**src/rtl/byte_serial_subtractor_pkg.sv**
```systemverilog
// Shared defaults, state encoding and flag helper for the byte-serial subtractor.
package byte_serial_subtractor_pkg;

  localparam int DATA_W_DEF     = 32;
  localparam int SLICE_W_DEF    = 8;
  localparam int NUM_SLICES_DEF = DATA_W_DEF / SLICE_W_DEF;

  typedef enum logic [1:0] {
    ST_IDLE = 2'b00,
    ST_CALC = 2'b01,
    ST_DONE = 2'b10
  } state_e;

  // Signed overflow of a - b: operand signs differ and the result sign left the minuend's.
  function automatic logic sub_ovf(input logic a_msb, input logic b_msb, input logic d_msb);
    return (a_msb ^ b_msb) & (d_msb ^ a_msb);
  endfunction

endpackage

```
**src/rtl/byte_serial_subtractor_sub_slice.sv**
```systemverilog
// One combinational slice of a - b computed as a + ~b + carry-in.
module sub_slice_8 #(
  parameter int W = 8
) (
  input  logic [W-1:0] i_a,
  input  logic [W-1:0] i_b,
  input  logic         i_cin,
  output logic [W-1:0] o_diff,
  output logic         o_cout
);

  logic [W:0] sum_s;

  assign sum_s  = {1'b0, i_a} + {1'b0, ~i_b} + {{W{1'b0}}, i_cin};
  assign o_diff = sum_s[W-1:0];
  assign o_cout = sum_s[W];

endmodule

```
**src/rtl/byte_serial_subtractor.sv**
```systemverilog
// Multi-cycle subtractor: one SLICE_W slice per clock, result and flags held until handed off.
module byte_serial_subtractor
  import byte_serial_subtractor_pkg::*;
#(
  parameter int DATA_W  = DATA_W_DEF,
  parameter int SLICE_W = SLICE_W_DEF
) (
  input  logic              i_clk,
  input  logic              i_rst_n,
  input  logic              i_valid,
  output logic              o_ready,
  input  logic [DATA_W-1:0] i_a,
  input  logic [DATA_W-1:0] i_b,
  output logic              o_valid,
  input  logic              i_ready,
  output logic [DATA_W-1:0] o_diff,
  output logic              o_borrow,
  output logic              o_ovf
);

  localparam int NUM_SLICES = DATA_W / SLICE_W;
  localparam int IDX_W      = (NUM_SLICES > 1) ? $clog2(NUM_SLICES) : 1;
  localparam logic [IDX_W-1:0] LAST_IDX = IDX_W'(NUM_SLICES - 1);

  state_e              state_q, state_d;
  logic [DATA_W-1:0]   a_q, a_d, b_q, b_d;
  logic [DATA_W-1:0]   acc_q, acc_d;
  logic [DATA_W-1:0]   diff_q, diff_d;
  logic [IDX_W-1:0]    idx_q, idx_d;
  logic                carry_q, carry_d;
  logic                borrow_q, borrow_d;
  logic                ovf_q, ovf_d;
  logic                ready_q, ready_d;
  logic                valid_q, valid_d;

  logic [SLICE_W-1:0]  slice_a_s, slice_b_s, slice_d_s;
  logic                slice_cout_s;

  assign slice_a_s = a_q[int'(idx_q)*SLICE_W +: SLICE_W];
  assign slice_b_s = b_q[int'(idx_q)*SLICE_W +: SLICE_W];

  sub_slice_8 #(.W(SLICE_W)) u_slice (
    .i_a    (slice_a_s),
    .i_b    (slice_b_s),
    .i_cin  (carry_q),
    .o_diff (slice_d_s),
    .o_cout (slice_cout_s)
  );

  // Next-state, datapath and flag computation.
  always_comb begin
    state_d  = state_q;
    a_d      = a_q;
    b_d      = b_q;
    acc_d    = acc_q;
    diff_d   = diff_q;
    idx_d    = idx_q;
    carry_d  = carry_q;
    borrow_d = borrow_q;
    ovf_d    = ovf_q;
    case (state_q)
      ST_IDLE: begin
        if (i_valid) begin
          a_d     = i_a;
          b_d     = i_b;
          idx_d   = '0;
          carry_d = 1'b1;
          state_d = ST_CALC;
        end else begin
          state_d = ST_IDLE;
        end
      end
      ST_CALC: begin
        acc_d[int'(idx_q)*SLICE_W +: SLICE_W] = slice_d_s;
        carry_d = slice_cout_s;
        if (idx_q == LAST_IDX) begin
          // Result and flags only become visible here, so o_diff never shows partial sums.
          diff_d   = acc_d;
          borrow_d = ~slice_cout_s;
          ovf_d    = sub_ovf(a_q[DATA_W-1], b_q[DATA_W-1], acc_d[DATA_W-1]);
          idx_d    = '0;
          state_d  = ST_DONE;
        end else begin
          idx_d = idx_q + 1'b1;
        end
      end
      ST_DONE: begin
        if (i_ready) begin
          state_d = ST_IDLE;
        end else begin
          state_d = ST_DONE;
        end
      end
      default: begin
        state_d = ST_IDLE;
      end
    endcase
    ready_d = (state_d == ST_IDLE);
    valid_d = (state_d == ST_DONE);
  end

  // State and output registers with synchronous active-low reset.
  always_ff @(posedge i_clk) begin
    if (!i_rst_n) begin
      state_q  <= ST_IDLE;
      a_q      <= '0;
      b_q      <= '0;
      acc_q    <= '0;
      diff_q   <= '0;
      idx_q    <= '0;
      carry_q  <= 1'b1;
      borrow_q <= 1'b0;
      ovf_q    <= 1'b0;
      ready_q  <= 1'b1;
      valid_q  <= 1'b0;
    end else begin
      state_q  <= state_d;
      a_q      <= a_d;
      b_q      <= b_d;
      acc_q    <= acc_d;
      diff_q   <= diff_d;
      idx_q    <= idx_d;
      carry_q  <= carry_d;
      borrow_q <= borrow_d;
      ovf_q    <= ovf_d;
      ready_q  <= ready_d;
      valid_q  <= valid_d;
    end
  end

  assign o_ready  = ready_q;
  assign o_valid  = valid_q;
  assign o_diff   = diff_q;
  assign o_borrow = borrow_q;
  assign o_ovf    = ovf_q;

endmodule

```
**config.mk**
```make
export PLATFORM = asap7
export DESIGN_NAME = byte_serial_subtractor
export DESIGN_NICKNAME = d
export VERILOG_FILES = /design/src/rtl/byte_serial_subtractor_pkg.sv /design/src/rtl/byte_serial_subtractor_sub_slice.sv /design/src/rtl/byte_serial_subtractor.sv
export SDC_FILE = /design/constraint.sdc
export NUM_CORES = 1
export LEC_CHECK = 0
export ABC_AREA = 0
export BUFFER_PORTS_ARGS = -buffer_cell BUFx3_ASAP7_75t_R
export CORE_AREA = 1 1 14.1 13
export CORNER = BC
export CTS_CLUSTER_SIZE = 12
export DETAILED_ROUTE_END_ITERATION = 7
export DIE_AREA = 0 0 15.1 14
export PLACE_DENSITY = 0.79
export REMOVE_ABC_BUFFERS = 1
export SLEW_MARGIN = 15
export SYNTH_ARGS = -nofsm -noshare
export SYNTH_HDL_FRONTEND = slang
export SYNTH_HIERARCHICAL = 1
export SYNTH_MINIMUM_KEEP_SIZE = 0
export SYNTH_SLANG_ARGS = --single-unit
```
**constraint.sdc**
```tcl
# times in ps, capacitances in fF
create_clock -name i_clk -period 360 [get_ports i_clk]
set_input_delay 18 -clock i_clk [delete_from_list [all_inputs] [get_ports i_clk]]
set_output_delay 18 -clock i_clk [all_outputs]
set_load 2 [all_outputs]
```
# Word level (Yosys, flattened, before mapping)
# Index checks and enable logic that the tools add are counted.
# word_totals
ff_bits	137
elab_cells	45
output_inout_bits	36
input_bits	68
# classes
n_eq_ne	5
shifts	4
addsub	4
reduce_logical	6
bitwise_logic	5
mux	10
# ops
operator	count
32-bit by 6-bit variable part select with 8-bit output	2
5-bit negator with 33-bit output	1
8-bit by 33-bit variable shift with 32-bit output, first input constant	1
8-bit by 33-bit variable part select with 32-bit output	1
32-bit bitwise mux	1
8-bit by 8-bit adder with 9-bit output	1
9-bit by 1-bit adder with 9-bit output	1
2-bit 2-to-1 mux	4
8-bit inverter	1
2-bit equality test, second input constant	3
2-bit case mux with 3 select lines	1
2-bit AND reduction	3
2-bit zero test	2
2-bit case mux with 2 select lines	1
2-bit by 1-bit adder with 2-bit output, second input constant	1
2-bit by 1-bit equality test with 1-bit output, second input constant	1
1-bit 2-to-1 mux	2
2-bit inequality test, second input constant	1
1-bit case mux with 2 select lines	1
2-bit nonzero test	1
1-bit bitwise XOR	2
1-bit bitwise AND	1
1-bit inverter	1

# Depth between registers and ports, before layout
# Gate-level depths: netlist of run 1.
# logic_depth
depth_word	8
depth_mapped	16
depth_no_buf	14

# By module
# The synthesis of run 1 kept the hierarchy.
# by_module_without_submodules
module	area_each_um2	seq_area_each_um2	cells_each	n_inst
byte_serial_subtractor	80.248	37.325	596	1
sub_slice_8	5.293	0.000	46	1

# Worst setup path before layout of run 1
# OpenSTA, ideal clock, no wires.
# synth_timing
path_kind	register to register
from	register idx_q[0]
to	register ovf_q (netlist: o_ovf)
required_ps	344.8
setup_ps	15.2
path_stages_with_launch	15
path_buffers	3
setup_slack_ps	33.6
t_arrival_ps	311.2
synth_period_minus_slack_ps	326.4
path_cell_list	DFFHQNx1 > BUFx6f > BUFx2 > BUFx2 > OA211x2 > AO21x1 > FAx1 > MAJx2 > MAJx2 > AO221x1 > XOR2x1 > INVx1 > OR3x1 > NAND3x1 > OA211x2
# synth_via
elab_chain_cells	8
word_cells_on_any_way	13
classes_between	add/sub (3); eq/ne (1); shift (4); mux (1); bitwise (3); reduce/logical (1)
# synth_lines
item	line_no	text
start: declaration	byte_serial_subtractor.sv:29	logic [IDX_W-1:0] idx_q, idx_d;
start signal: assignment	byte_serial_subtractor.sv:122	idx_q <= idx_d;
32-bit by 6-bit variable part select with 8-bit output	byte_serial_subtractor.sv:40	assign slice_b_s = b_q[int'(idx_q)*SLICE_W +: SLICE_W];
named net slice_b_s[0]	byte_serial_subtractor.sv:36	logic [SLICE_W-1:0] slice_a_s, slice_b_s, slice_d_s;
8-bit inverter	byte_serial_subtractor_sub_slice.sv:14	assign sum_s = {1'b0, i_a} + {1'b0, ~i_b} + {{W{1'b0}}, i_cin};
8-bit by 8-bit adder with 9-bit output	byte_serial_subtractor_sub_slice.sv:14	
9-bit by 1-bit adder with 9-bit output	byte_serial_subtractor_sub_slice.sv:14	
named net slice_d_s[7]	byte_serial_subtractor.sv:36	
8-bit by 33-bit variable part select with 32-bit output	byte_serial_subtractor.sv:74	acc_d[int'(idx_q)*SLICE_W +: SLICE_W] = slice_d_s;
32-bit bitwise mux	byte_serial_subtractor.sv:74	
1-bit bitwise XOR	byte_serial_subtractor_pkg.sv:16	return (a_msb ^ b_msb) & (d_msb ^ a_msb);
1-bit bitwise AND	byte_serial_subtractor_pkg.sv:16	
end signal: assignment	byte_serial_subtractor.sv:125	ovf_q <= ovf_d;
end: declaration	byte_serial_subtractor.sv:32	logic ovf_q, ovf_d;
# The timed path passes the listed nets, and every way through them passes these cells.
# A chain may end at the register's enable or synchronous reset.

# Worst setup path in the final report of run 1
# layout_timing
from	register idx_q[0]
to	register ovf_q (netlist: o_ovf)
# layout_via
word_cells_on_any_way	13
classes_between	add/sub (3); eq/ne (1); shift (4); mux (1); bitwise (3); reduce/logical (1)
# layout_rtl
item	line_no	text
32-bit by 6-bit variable part select with 8-bit output	byte_serial_subtractor.sv:39	assign slice_a_s = a_q[int'(idx_q)*SLICE_W +: SLICE_W];
named net slice_a_s[6]	byte_serial_subtractor.sv:36	
8-bit by 8-bit adder with 9-bit output	byte_serial_subtractor_sub_slice.sv:14	
9-bit by 1-bit adder with 9-bit output	byte_serial_subtractor_sub_slice.sv:14	
named net slice_d_s[7]	byte_serial_subtractor.sv:36	
8-bit by 33-bit variable part select with 32-bit output	byte_serial_subtractor.sv:74	
32-bit bitwise mux	byte_serial_subtractor.sv:74	
1-bit bitwise XOR	byte_serial_subtractor_pkg.sv:16	
1-bit bitwise AND	byte_serial_subtractor_pkg.sv:16	
# The timed path passes the listed nets, and every way through them passes these cells.

==> summary.txt, run 1 <==
Status
  • Outcome: finished clean

Timing
  • Final setup viols: 0
  • Slew @ Worst Pin: 210.9 ps
  • RSZ-0062 raised after global routing: no
  • Peak Freq: 3015 MHz
  • Slack of the critical path: 28.28 ps
  • Final period util: 0.9214
  • Worst rel slew slack: 0.3408
  • TNS Setup: 0 ps
  • Final Hold Viols: 0
  • Min cycle time layout: 331.7 ps
  • Clock Skew: 4.919 ps
  • Slew Limit Fails: 0

Die
  • Initial Utilization: 0.5510
  • Chip Height: 14 µm
  • CORE AREA: 155.2 µm²
  • Die area: 211.4 µm²
  • DIE WIDTH: 15.10 µm
  • Io pins: 104
  • Std cell rows: 44

Global route
  • M3 usage: 0.2095
  • Global route total overflow: 0
  • Pin count of the biggest net entering global routing: 127
  • Vias in the first global route: 6261
  • Most Used Layer, Global Route: M2
  • Grt M4 use: 0.03604
  • Global Route Usage Sum: 0.1029
  • M2 Use GR: 0.2233
  • Global-route wire length before repair: 2834 µm

Setup path
  • Crit path kind: reg2reg
  • CP required: 413 ps
  • CP Data Arrival Time: 384 ps
  • CP startpoint kind: flip-flop
  • Critical path peak fanout: 20
  • Critical path endpoint category: flip-flop

Detailed routing
  • Detailed router's first-iteration violation count: 170
  • Total Wirelength: 1755 µm
  • Avg WL per Cell: 1.727 µm
  • Post-route ant nets: 0
  • Vias per cell: 6.492
  • TritonRoute pass-1 iters: 4
  • Number of remaining DRC errors: 0
  • Routed vias: 6596

Clock network
  • CTS buffer count: 17
  • CTS Sinks: 128
  • Clk Latency, worst-skew pair: 63 ps
  • Clock root buffer: BUFx4
  • Post_cts resized: 0
  • Post-CTS Setup Bufs: 0
  • Clock Pin Slew Worst Setup and Hold Paths: 12 ps
  • Clk buf depth: 2
  • TritonCTS clock tree: built
  • H-tree depth: 4

Cells and area
  • Share of cells above drive strength 1: 0.5733
  • Sequential Area: 37.32 µm²
  • Final core occ: 0.7301
  • Antenna Cells: 0
  • Layout Area Growth over Synthesis: 32.50%
  • Cell area after layout: 113.3 µm²
  • # nets final: 985
  • Number of fill cells: 672
  • Non-Filler Instances: 1016
  • Multi-input gate area: 40.44 µm²

Place
  • Number of port buffers: 103
  • Cells after DPL: 789
  • Placer congestion estimate: 0.5422
  • Post-Place Setup Slack: 26.05 ps
  • DPL Wire Length: 1048 µm
  • Placed Area: 93.59 µm²

Power
  • Clock power frac: 0.401
  • Cell-internal power: 1144 µW
  • Pleak: 0.07747 µW
  • Psw: 411.6 µW
  • Peak VDD IR: 4179 µV
  • Combinational fraction of design power: 0.209
  • Power share of the sequential group: 0.390
  • Power Dens Cells: 13720 nW/µm²
  • Sw frac: 0.2647

Yosys
  • Area contributors post-synth: DFFHQNx1 44%, OA211x2 18%, NAND2x1 13%
  • Most frequent cells after synthesis: 133 x OA211x2, 132 x NAND2x1, 128 x DFFHQNx1, 70 x INVx1, 34 x BUFx2
  • Ys async rst share: 0
  • Post-synth top area share: 0.4363
  • FF+latch count, synth: 128
  • Synth warn: 33
  • Synthesized area: 85.54 µm²
  • Register area share after synthesis: 0.4363
  • Gate Count Post-Synth: 642
  • Synth unique cells: 31
  • Ys flop type: DFFHQNx1
  • Syn_area_per_cell: 0.1332 µm²
  • Yosys top cell by area: DFFHQNx1
  • Most frequent cell after synthesis: OA211x2

Min path
  • HP Class: in2reg

Flow run
  • Max-cap violations: 0
[placed cells by master, fill, tap and decap left out, drive strengths merged]
master / synthesis / layout
BUF: 54 / 330
OA211: 133 / 133
NAND2: 132 / 132
DFFHQN: 128 / 128
INV: 72 / 82
AO21: 19 / 19
OR2: 17 / 17
OAI21: 17 / 17
AND2: 14 / 14
NOR2: 11 / 11
OA21: 10 / 10
XNOR2: 8 / 8
MAJ: 7 / 7
OR3: 4 / 4
XOR2: 4 / 4
OR4: 3 / 3
FA: 2 / 2
AND3: 2 / 2
AOI211: 1 / 1
AO32: 1 / 1
NAND3: 1 / 1
AOI21: 1 / 1
AO221: 1 / 1
[per-layer routing]
layer / vias to the layer above / part of all wire / routed length (µm)
M7: - / 0 / 0
M6: 0 / 0.00057 / 1
M5: 2 / 0.029 / 51
M4: 55 / 0.079 / 138
M3: 365 / 0.51 / 902
M2: 3487 / 0.38 / 662
M1: 2687 / - / -
[path summary, 6_finish.rpt]
kind             from          to  slack, ps  cells past startpoint
max          idx_q[0]       o_ovf         28                     14
min           i_valid  state_q[0]          6                      5
max reg2reg  idx_q[0]       o_ovf         28                     14
min reg2reg   carry_q     carry_q         46                      2
[power by group through the flow]
stage | Combinational (µW) | Sequential [µW] | Clock, µW
floorplan | 231 | 624 | 0
global placement | 263 | 621 | 0
detailed placement | 267 | 621 | 0
CTS | 313 | 606 | 625
global route | 340 | 608 | 645
finish | 325 | 606 | 624
[flip-flops by register name, indices dropped and copies added (netlist names)]
| signal | cells |
|---|---|
| carry_q | 1 |
| o_ready | 1 |
| acc_q | 24 |
| o_ovf | 1 |
| b_q | 32 |
| a_q | 32 |
| o_borrow | 1 |
| idx_q | 2 |
| state_q | 2 |
| o_diff | 32 |
[kinds of logic after synthesis]
kind of cell / after synthesis / share of synthesized area
buffers and inverters: 126 / 0.09153
xor gates and xnor gates: 12 / 0.02335
adders and majority gates: 9 / 0.01551
and+or+nand+nor: 184 / 0.1909
AOI/OAI and AO/OA: 183 / 0.2424
DFF: 128 / 0.4363
[final cells by class]
| class | instances | share of cell area |
|---|---|---|
| multi-input cells | 388 | 0.3568 |
| clock buffers | 22 | 0.04155 |
| clock inverters | 10 | 0.007332 |
| repair buffers | 308 | 0.2142 |
| flip-flops and latches | 128 | 0.3293 |
| inverters | 72 | 0.02817 |
| well taps | 88 | 0.02264 |
[critical path, cell delays in order (launching register included)]
cell and delay, ps:
DFFHQNx1 46, BUFx6f 22, BUFx3 29, NAND2x1 8
OA211x2 26, AO21x1 24, XNOR2x1 24, AND2x4 19
AND2x4 13, AO221x1 23, XOR2x1 18, INVx1 8
OR3x1 23, NAND3x1 13, OA211x2 22
[repair_timing]
action	CTS	global route
endpoints found under the hold margin	68	13
setup endpoints to repair	0	0
hold buffers	165	30
[per-stage QoR]
| step | power [µW] | hold slack [ps] |
|---|---|---|
| global placement | 884.6 | 39.54 |
| floorplan | 855.0 | 13.72 |
| global route | 1592 | 3.243 |
| CTS | 1544 | -25.02 |
| detailed placement | 888.6 | 39.69 |
| finish | 1555 | 5.523 |
Note: power is estimated with default switching activity, not from simulation.
==> inputs of run 2 (changes only) <==
- REMOVE_ABC_BUFFERS: 1 -> default
==> summary.txt, run 2 (synthesis gave the netlist of run 1 again) <==
Status
  • Outcome: finished clean

Cells and area
  • # nets final: 983 (-0.20%)
  • Number of fill cells: 667 (-0.74%)
  • Antenna Cells: 0 (unchanged)
  • Commonest cells after routing, fill and taps aside: 199 x BUFx2, 133 x OA211x2, 132 x NAND2x1, 128 x DFFHQNx1, 109 x BUFx3
  • Cell area after layout: 112.9 µm² (-0.41%)
  • Sequential Area: 37.32 µm² (unchanged)
  • Layout Area Growth over Synthesis: 31.96%
  • Commonest non-fill, non-tap cell in the layout: BUFx2
  • Multi-input gate area: 40.44 µm² (unchanged)
  • Non-Filler Instances: 1014 (-0.20%)
  • Share of cells above drive strength 1: 0.5724 (-0.0009217)

Timing
  • Final period util: 0.9484 (+0.02697)
  • Worst rel slew slack: 0.3355 (-0.005347)
  • RSZ-0062 raised after global routing: no
  • TNS Setup: 0 ps (unchanged)
  • Min cycle time layout: 341.4 ps (+9.709 ps)
  • Clock Skew: 6.377 ps (+1.458 ps)
  • Hold Slack: 6.438 ps (+0.9147 ps)
  • Slew Limit Fails: 0 (unchanged)
  • Final Hold Viols: 0 (unchanged)
  • Peak Freq: 2929 MHz (-2.8%)
  • Slew @ Worst Pin: 212.6 ps (+1.711 ps)
  • Final setup viols: 0 (unchanged)

Min path
  • Worst hold stages: 5 (unchanged)
  • Hold Path End: state_q[0]
  • HP Class: in2reg
  • Hold Crit Start: i_valid

Place
  • Placer congestion estimate: 0.5766 (+6.3%)
  • Placed Area: 93.36 µm² (-0.25%)
  • Cells after DPL: 787 (-0.25%)
  • Number of port buffers: 103 (unchanged)
  • DPL Wire Length: 1092 µm (+4.1%)

Die
  • Die area: 211.4 µm² (unchanged)
  • Std cell rows: 44 (unchanged)
  • DIE WIDTH: 15.10 µm (unchanged)
  • Chip Height: 14 µm (unchanged)
  • Initial Utilization: 0.5510 (unchanged)
  • Io pins: 104 (unchanged)
  • CORE AREA: 155.2 µm² (unchanged)

Global route
  • Vias in the first global route: 6312 (+0.81%)
  • Global Route Usage Sum: 0.1061 (+0.003275)
  • Global route total overflow: 0 (unchanged)
  • Global-route wire length before repair: 2920 µm (+3.0%)
  • Pin count of the biggest net entering global routing: 127 (unchanged)

Clock network
  • Clock Pin Slew Worst Setup and Hold Paths: 11 ps (about the same)
  • H-tree depth: 4 (unchanged)
  • Clk Latency, worst-skew pair: 64 ps (about the same)
  • CTS Sinks: 128 (unchanged)
  • Clk buf depth: 2 (unchanged)
  • CTS buffer count: 17 (unchanged)
  • Clock root buffer: BUFx4
  • TritonCTS clock tree: built
  • Post_cts resized: 0 (unchanged)

Detailed routing
  • M3 routed WL: 892 µm (-1.1%)
  • Number of remaining DRC errors: 0 (unchanged)
  • Detailed router's first-iteration violation count: 268 (+58%)
  • M2 wire length: 666 µm (+0.60%)
  • TritonRoute pass-1 iters: 4 (unchanged)
  • Avg WL per Cell: 1.749 µm (+1.2%)
  • M4 WL: 153 µm (+11%)
  • Total Wirelength: 1773 µm (+1.0%)
  • Routed vias: 6620 (+0.36%)
  • Vias per cell: 6.529 (+0.56%)
  • Post-route ant nets: 0 (unchanged)

Setup path
  • Worst-path cell chain: BUFx6f, INVx3, OAI21x1, AO21x1, INVx1, FAx1, MAJx2, MAJx2, AO221x1, XOR2x1, INVx1, OR3x1, NAND3x1, OA211x2
  • CP required: 411 ps (about the same)
  • R2r setup slk: 19 ps (-10 ps)
  • CP startpoint kind: flip-flop
  • Worst reg2reg path startpoint: idx_q[0]
  • Critical Path Source: idx_q[0]
  • Critical path peak fanout: 37 (+85%)
  • Slowest stage delay, CP: 38 ps (-7 ps)
  • Number of cells on the worst reg-to-reg path: 14 (unchanged)
  • CP Data Arrival Time: 393 ps (+8 ps)
  • CP max-delay cell: DFFHQNx1
  • Critical path endpoint category: flip-flop
  • Crit path kind: reg2reg
  • R2r endpoint: o_ovf

Power
  • Power Dens Cells: 13630 nW/µm² (-0.69%)
  • Peak VDD IR: 4781 µV (+14%)
  • Pleak: 0.07694 µW (-0.69%)

Yosys
  • Net count after synthesis: 712

Flow run
  • Max-cap violations: 0 (unchanged)
==> run 2: cell types whose count changed in the layout (fill, tap and decap cells not counted) <==
cell / previous run / this run
BUFx2: 195 / 199
BUFx12: 1 / 0
INVx3: 8 / 7
INVx6: 1 / 0
BUFx6f: 3 / 2
BUFx3: 110 / 109
INVx5: 2 / 1
==> run 2: worst max-delay path, delay by kind of cell, from the launching register on <==
kind / cells / cell delay [ps]
AOI/OAI and AO/OA: 4 / 75
xor gates and xnor gates: 1 / 25
adders and majority gates: 3 / 66
buffers and inverters: 4 / 72
DFF: 1 / 38
and+or+nand+nor: 2 / 36
==> run 2: repair_timing <==
item,CTS,global route
setup buffers,0,0
hold buffers,165,30
hold endpoints to repair,67,13
==> run 2: routing by layer <==
layer | GRT usage | share of wire
M2 | 0.2326 | 0.38
M3 | 0.2135 | 0.50
M4 | 0.03884 | 0.086
M5 | 0.03233 | 0.034
M6 | 0 | 0
M7 | 0 | 0
==> run 2: layout make-up <==
class	instances	area share
Inverter	72	0.02829
Tap cell	88	0.02273
Timing Repair Buffer	306	0.2130
Multi-Input combinational cell	388	0.3583
Sequential cell	128	0.3307
Clock buffer	25	0.04224
Clock inverter	7	0.004779
==> run 2: how the worst max path moves through the flow <==
stage	endpoint	depth (start not counted)	slack [ps]
after floorplan	o_ovf	14	34
after global placement	o_ovf	14	32
after detailed placement	o_ovf	14	26
after CTS	o_ovf	14	30
after global routing	o_ovf	14	10
final	o_ovf	14	19
==> run 2: power breakdown <==
group,internal [µW],switching (µW),total [µW]
clock network,374,228,601
registers,579,27.0,606
logic,181,150,330
total,1130,404,1540
==> run 2: metrics by stage <==
| stage | util | power, µW | setup slack [ps] |
|---|---|---|---|
| 6_report | 0.7271 | 1538 | 18.58 |
| 5_1_grt | 0.7271 | 1574 | 9.972 |
| 4_1_cts | 0.7130 | 1526 | 29.63 |
| 3_5_place_dp | 0.6013 | 894.0 | 26.05 |
| 3_3_place_gp | 0.6013 | 890.7 | 32.05 |
| 2_1_floorplan | - | 850.3 | 33.58 |
==> inputs of run 3 (changes only) <==
- CELL_PAD_IN_SITES_DETAIL_PLACEMENT: default -> 0
- CELL_PAD_IN_SITES_GLOBAL_PLACEMENT: default -> 2
- CORE_AREA: 1 1 14.1 13 -> 1 1 17.2 15.8
- DIE_AREA: 0 0 15.1 14 -> 0 0 18.2 16.8
- PLACE_DENSITY: 0.79 -> 0.78
==> summary.txt, run 3 (synthesis gave the netlist of run 1 again) <==
Status
  • Outcome: finished clean

Power
  • Power Dens Cells: 14000 nW/µm² (+2.7%)
  • Peak VDD IR: 8282 µV (+73%)
  • Pleak: 0.07791 µW (+1.3%)

Timing
  • Hold Slack: 3.078 ps (-3.359 ps)
  • Min cycle time layout: 325.8 ps (-15.61 ps)
  • Slew @ Worst Pin: 206.1 ps (-6.577 ps)
  • Clock Skew: 4.908 ps (-1.469 ps)
  • Slack of the critical path: 34.19 ps (+15.61 ps)
  • TNS Setup: 0 ps (unchanged)
  • Slew Limit Fails: 0 (unchanged)
  • RSZ-0062 raised after global routing: no
  • Peak Freq: 3069 MHz (+4.8%)
  • Final period util: 0.9050 (-0.04337)
  • Final Hold Viols: 0 (unchanged)
  • Worst rel slew slack: 0.3560 (+0.02055)
  • Final setup viols: 0 (unchanged)

Detailed routing
  • Number of remaining DRC errors: 0 (unchanged)
  • Vias per cell: 6.190 (-5.2%)
  • TritonRoute pass-1 iters: 3 (-1)
  • Post-route ant nets: 0 (unchanged)
  • Detailed router's first-iteration violation count: 167 (-38%)
  • Total Wirelength: 1812 µm (+2.2%)
  • Routed vias: 6407 (-3.2%)
  • Avg WL per Cell: 1.751 µm (+0.13%)

Clock network
  • TritonCTS clock tree: built
  • CTS buffer count: 17 (unchanged)
  • Post-CTS Setup Bufs: 0 (unchanged)
  • Hold-fix buffers, CTS: 171 (+3.6%)
  • Clk buf depth: 2 (unchanged)
  • H-tree depth: 4 (unchanged)
  • Clock Pin Slew Worst Setup and Hold Paths: 12 ps (about the same)
  • Clock root buffer: BUFx4
  • Post_cts resized: 0 (unchanged)
  • CTS Sinks: 128 (unchanged)
  • Clk Latency, worst-skew pair: 63 ps (about the same)

Cells and area
  • Number of fill cells: 1175 (+76%)
  • Commonest non-fill, non-tap cell in the layout: BUFx2
  • Layout Area Growth over Synthesis: 34.09%
  • # nets final: 984 (+0.10%)
  • Share of cells above drive strength 1: 0.5728 (about the same)
  • Sequential Area: 37.32 µm² (unchanged)
  • Multi-input gate area: 40.44 µm² (unchanged)
  • Commonest cells after routing, fill and taps aside: 196 x BUFx2, 133 x OA211x2, 132 x NAND2x1, 128 x DFFHQNx1, 109 x BUFx3
  • Antenna Cells: 0 (unchanged)
  • Final core occ: 0.4872 (-0.2398)

Setup path
  • R2r endpoint: o_ovf
  • Critical path endpoint category: flip-flop
  • CP max-delay cell: DFFHQNx1
  • R2r setup slk: 34 ps (+16 ps)
  • Worst reg2reg path startpoint: idx_q[0]
  • Crit path kind: reg2reg
  • Slowest stage delay, CP: 42 ps (+3 ps)
  • Critical Path Source: idx_q[0]
  • Worst-path cell chain: BUFx6f, INVx3, OAI21x1, AO21x1, INVx1, FAx1, MAJx2, MAJx2, AO221x1, XOR2x1, INVx1, OR3x1, NAND3x1, OA211x2
  • CP Data Arrival Time: 377 ps (-15 ps)
  • Number of cells on the worst reg-to-reg path: 14 (unchanged)
  • Critical path endpoint: o_ovf
  • CP startpoint kind: flip-flop
  • CP required: 412 ps (about the same)
  • Critical path peak fanout: 29 (-22%)

Place
  • Placer congestion estimate: 0.5694 (-1.2%)
  • DPL Wire Length: 1208 µm (+11%)
  • Number of port buffers: 103 (unchanged)
  • Post-Place Setup Slack: 32.58 ps (+6.533 ps)

Global route
  • Global-route wire length before repair: 2905 µm (-0.51%)
  • Global Route Usage Sum: 0.07312 (-0.03303)
  • Vias in the first global route: 6273 (-0.62%)
  • Pin count of the biggest net entering global routing: 127 (unchanged)
  • Global route total overflow: 0 (unchanged)

Die
  • CORE AREA: 235.4 µm² (+52%)
  • Chip Height: 16.80 µm (+20%)
  • DIE WIDTH: 18.20 µm (+21%)
  • Die area: 305.8 µm² (+45%)
  • Initial Utilization: 0.3634 (-0.1876)
  • Io pins: 104 (unchanged)
  • Std cell rows: 54 (+23%)

Min path
  • Worst hold stages: 5 (unchanged)
  • HP Class: in2reg

Yosys
  • Net count after synthesis: 712 (unchanged)

Flow run
  • Max-cap violations: 0 (unchanged)
==> run 3: how the worst min path moves through the flow <==
stage	start	endpoint	slack, ps
after floorplan	i_rst_n	idx_q[1]	22
after global placement	i_a[8]	a_q[8]	40
after detailed placement	i_a[8]	a_q[8]	40
after CTS	i_b[11]	b_q[11]	-25
after global routing	i_valid	state_q[0]	1
final	i_valid	state_q[0]	3
==> run 3: layer usage <==
layer | routed length, µm | up-vias | track usage
M2 | 757 | 3403 | 0.1652
M7 | 0 | - | 0
M3 | 893 | 241 | 0.1458
M5 | 57 | 4 | 0.02143
M4 | 104 | 74 | 0.02424
M6 | 0 | 0 | 0
M1 | - | 2685 | -
==> run 3: critical path: cells and delay by family (launching register included) <==
kind	cells	cell delay (ps)
AO/OA/AOI/OAI	4	73
flip-flops	1	42
AND/OR/NAND/NOR	2	35
XOR/XNOR	1	24
buffers and inverters	4	69
adder cells (fa/ha/maj)	3	65
==> run 3: area by class of cell <==
type                    instances  area share
clock buffers                  22     0.04347
clock inverters                10     0.01233
inverters                      72     0.02784
multi-input cells             388      0.3526
flip-flops and latches        128      0.3254
well taps                     108     0.02746
repair buffers                307      0.2109
==> run 3: power breakdown <==
part,switching (µW),total (µW),internal (µW)
Sequential,27.3,606,579
Combinational,147,329,182
Clock,255,670,416
==> run 3: through the flow <==
step,instance area (µm²),total power [µW],cells
after global placement,94.08,895.1,808
final,114.7,1605,1035
after floorplan,85.54,850.3,642
after global routing,114.7,1646,1035
after detailed placement,94.08,896.6,808
after CTS,113.0,1606,1011
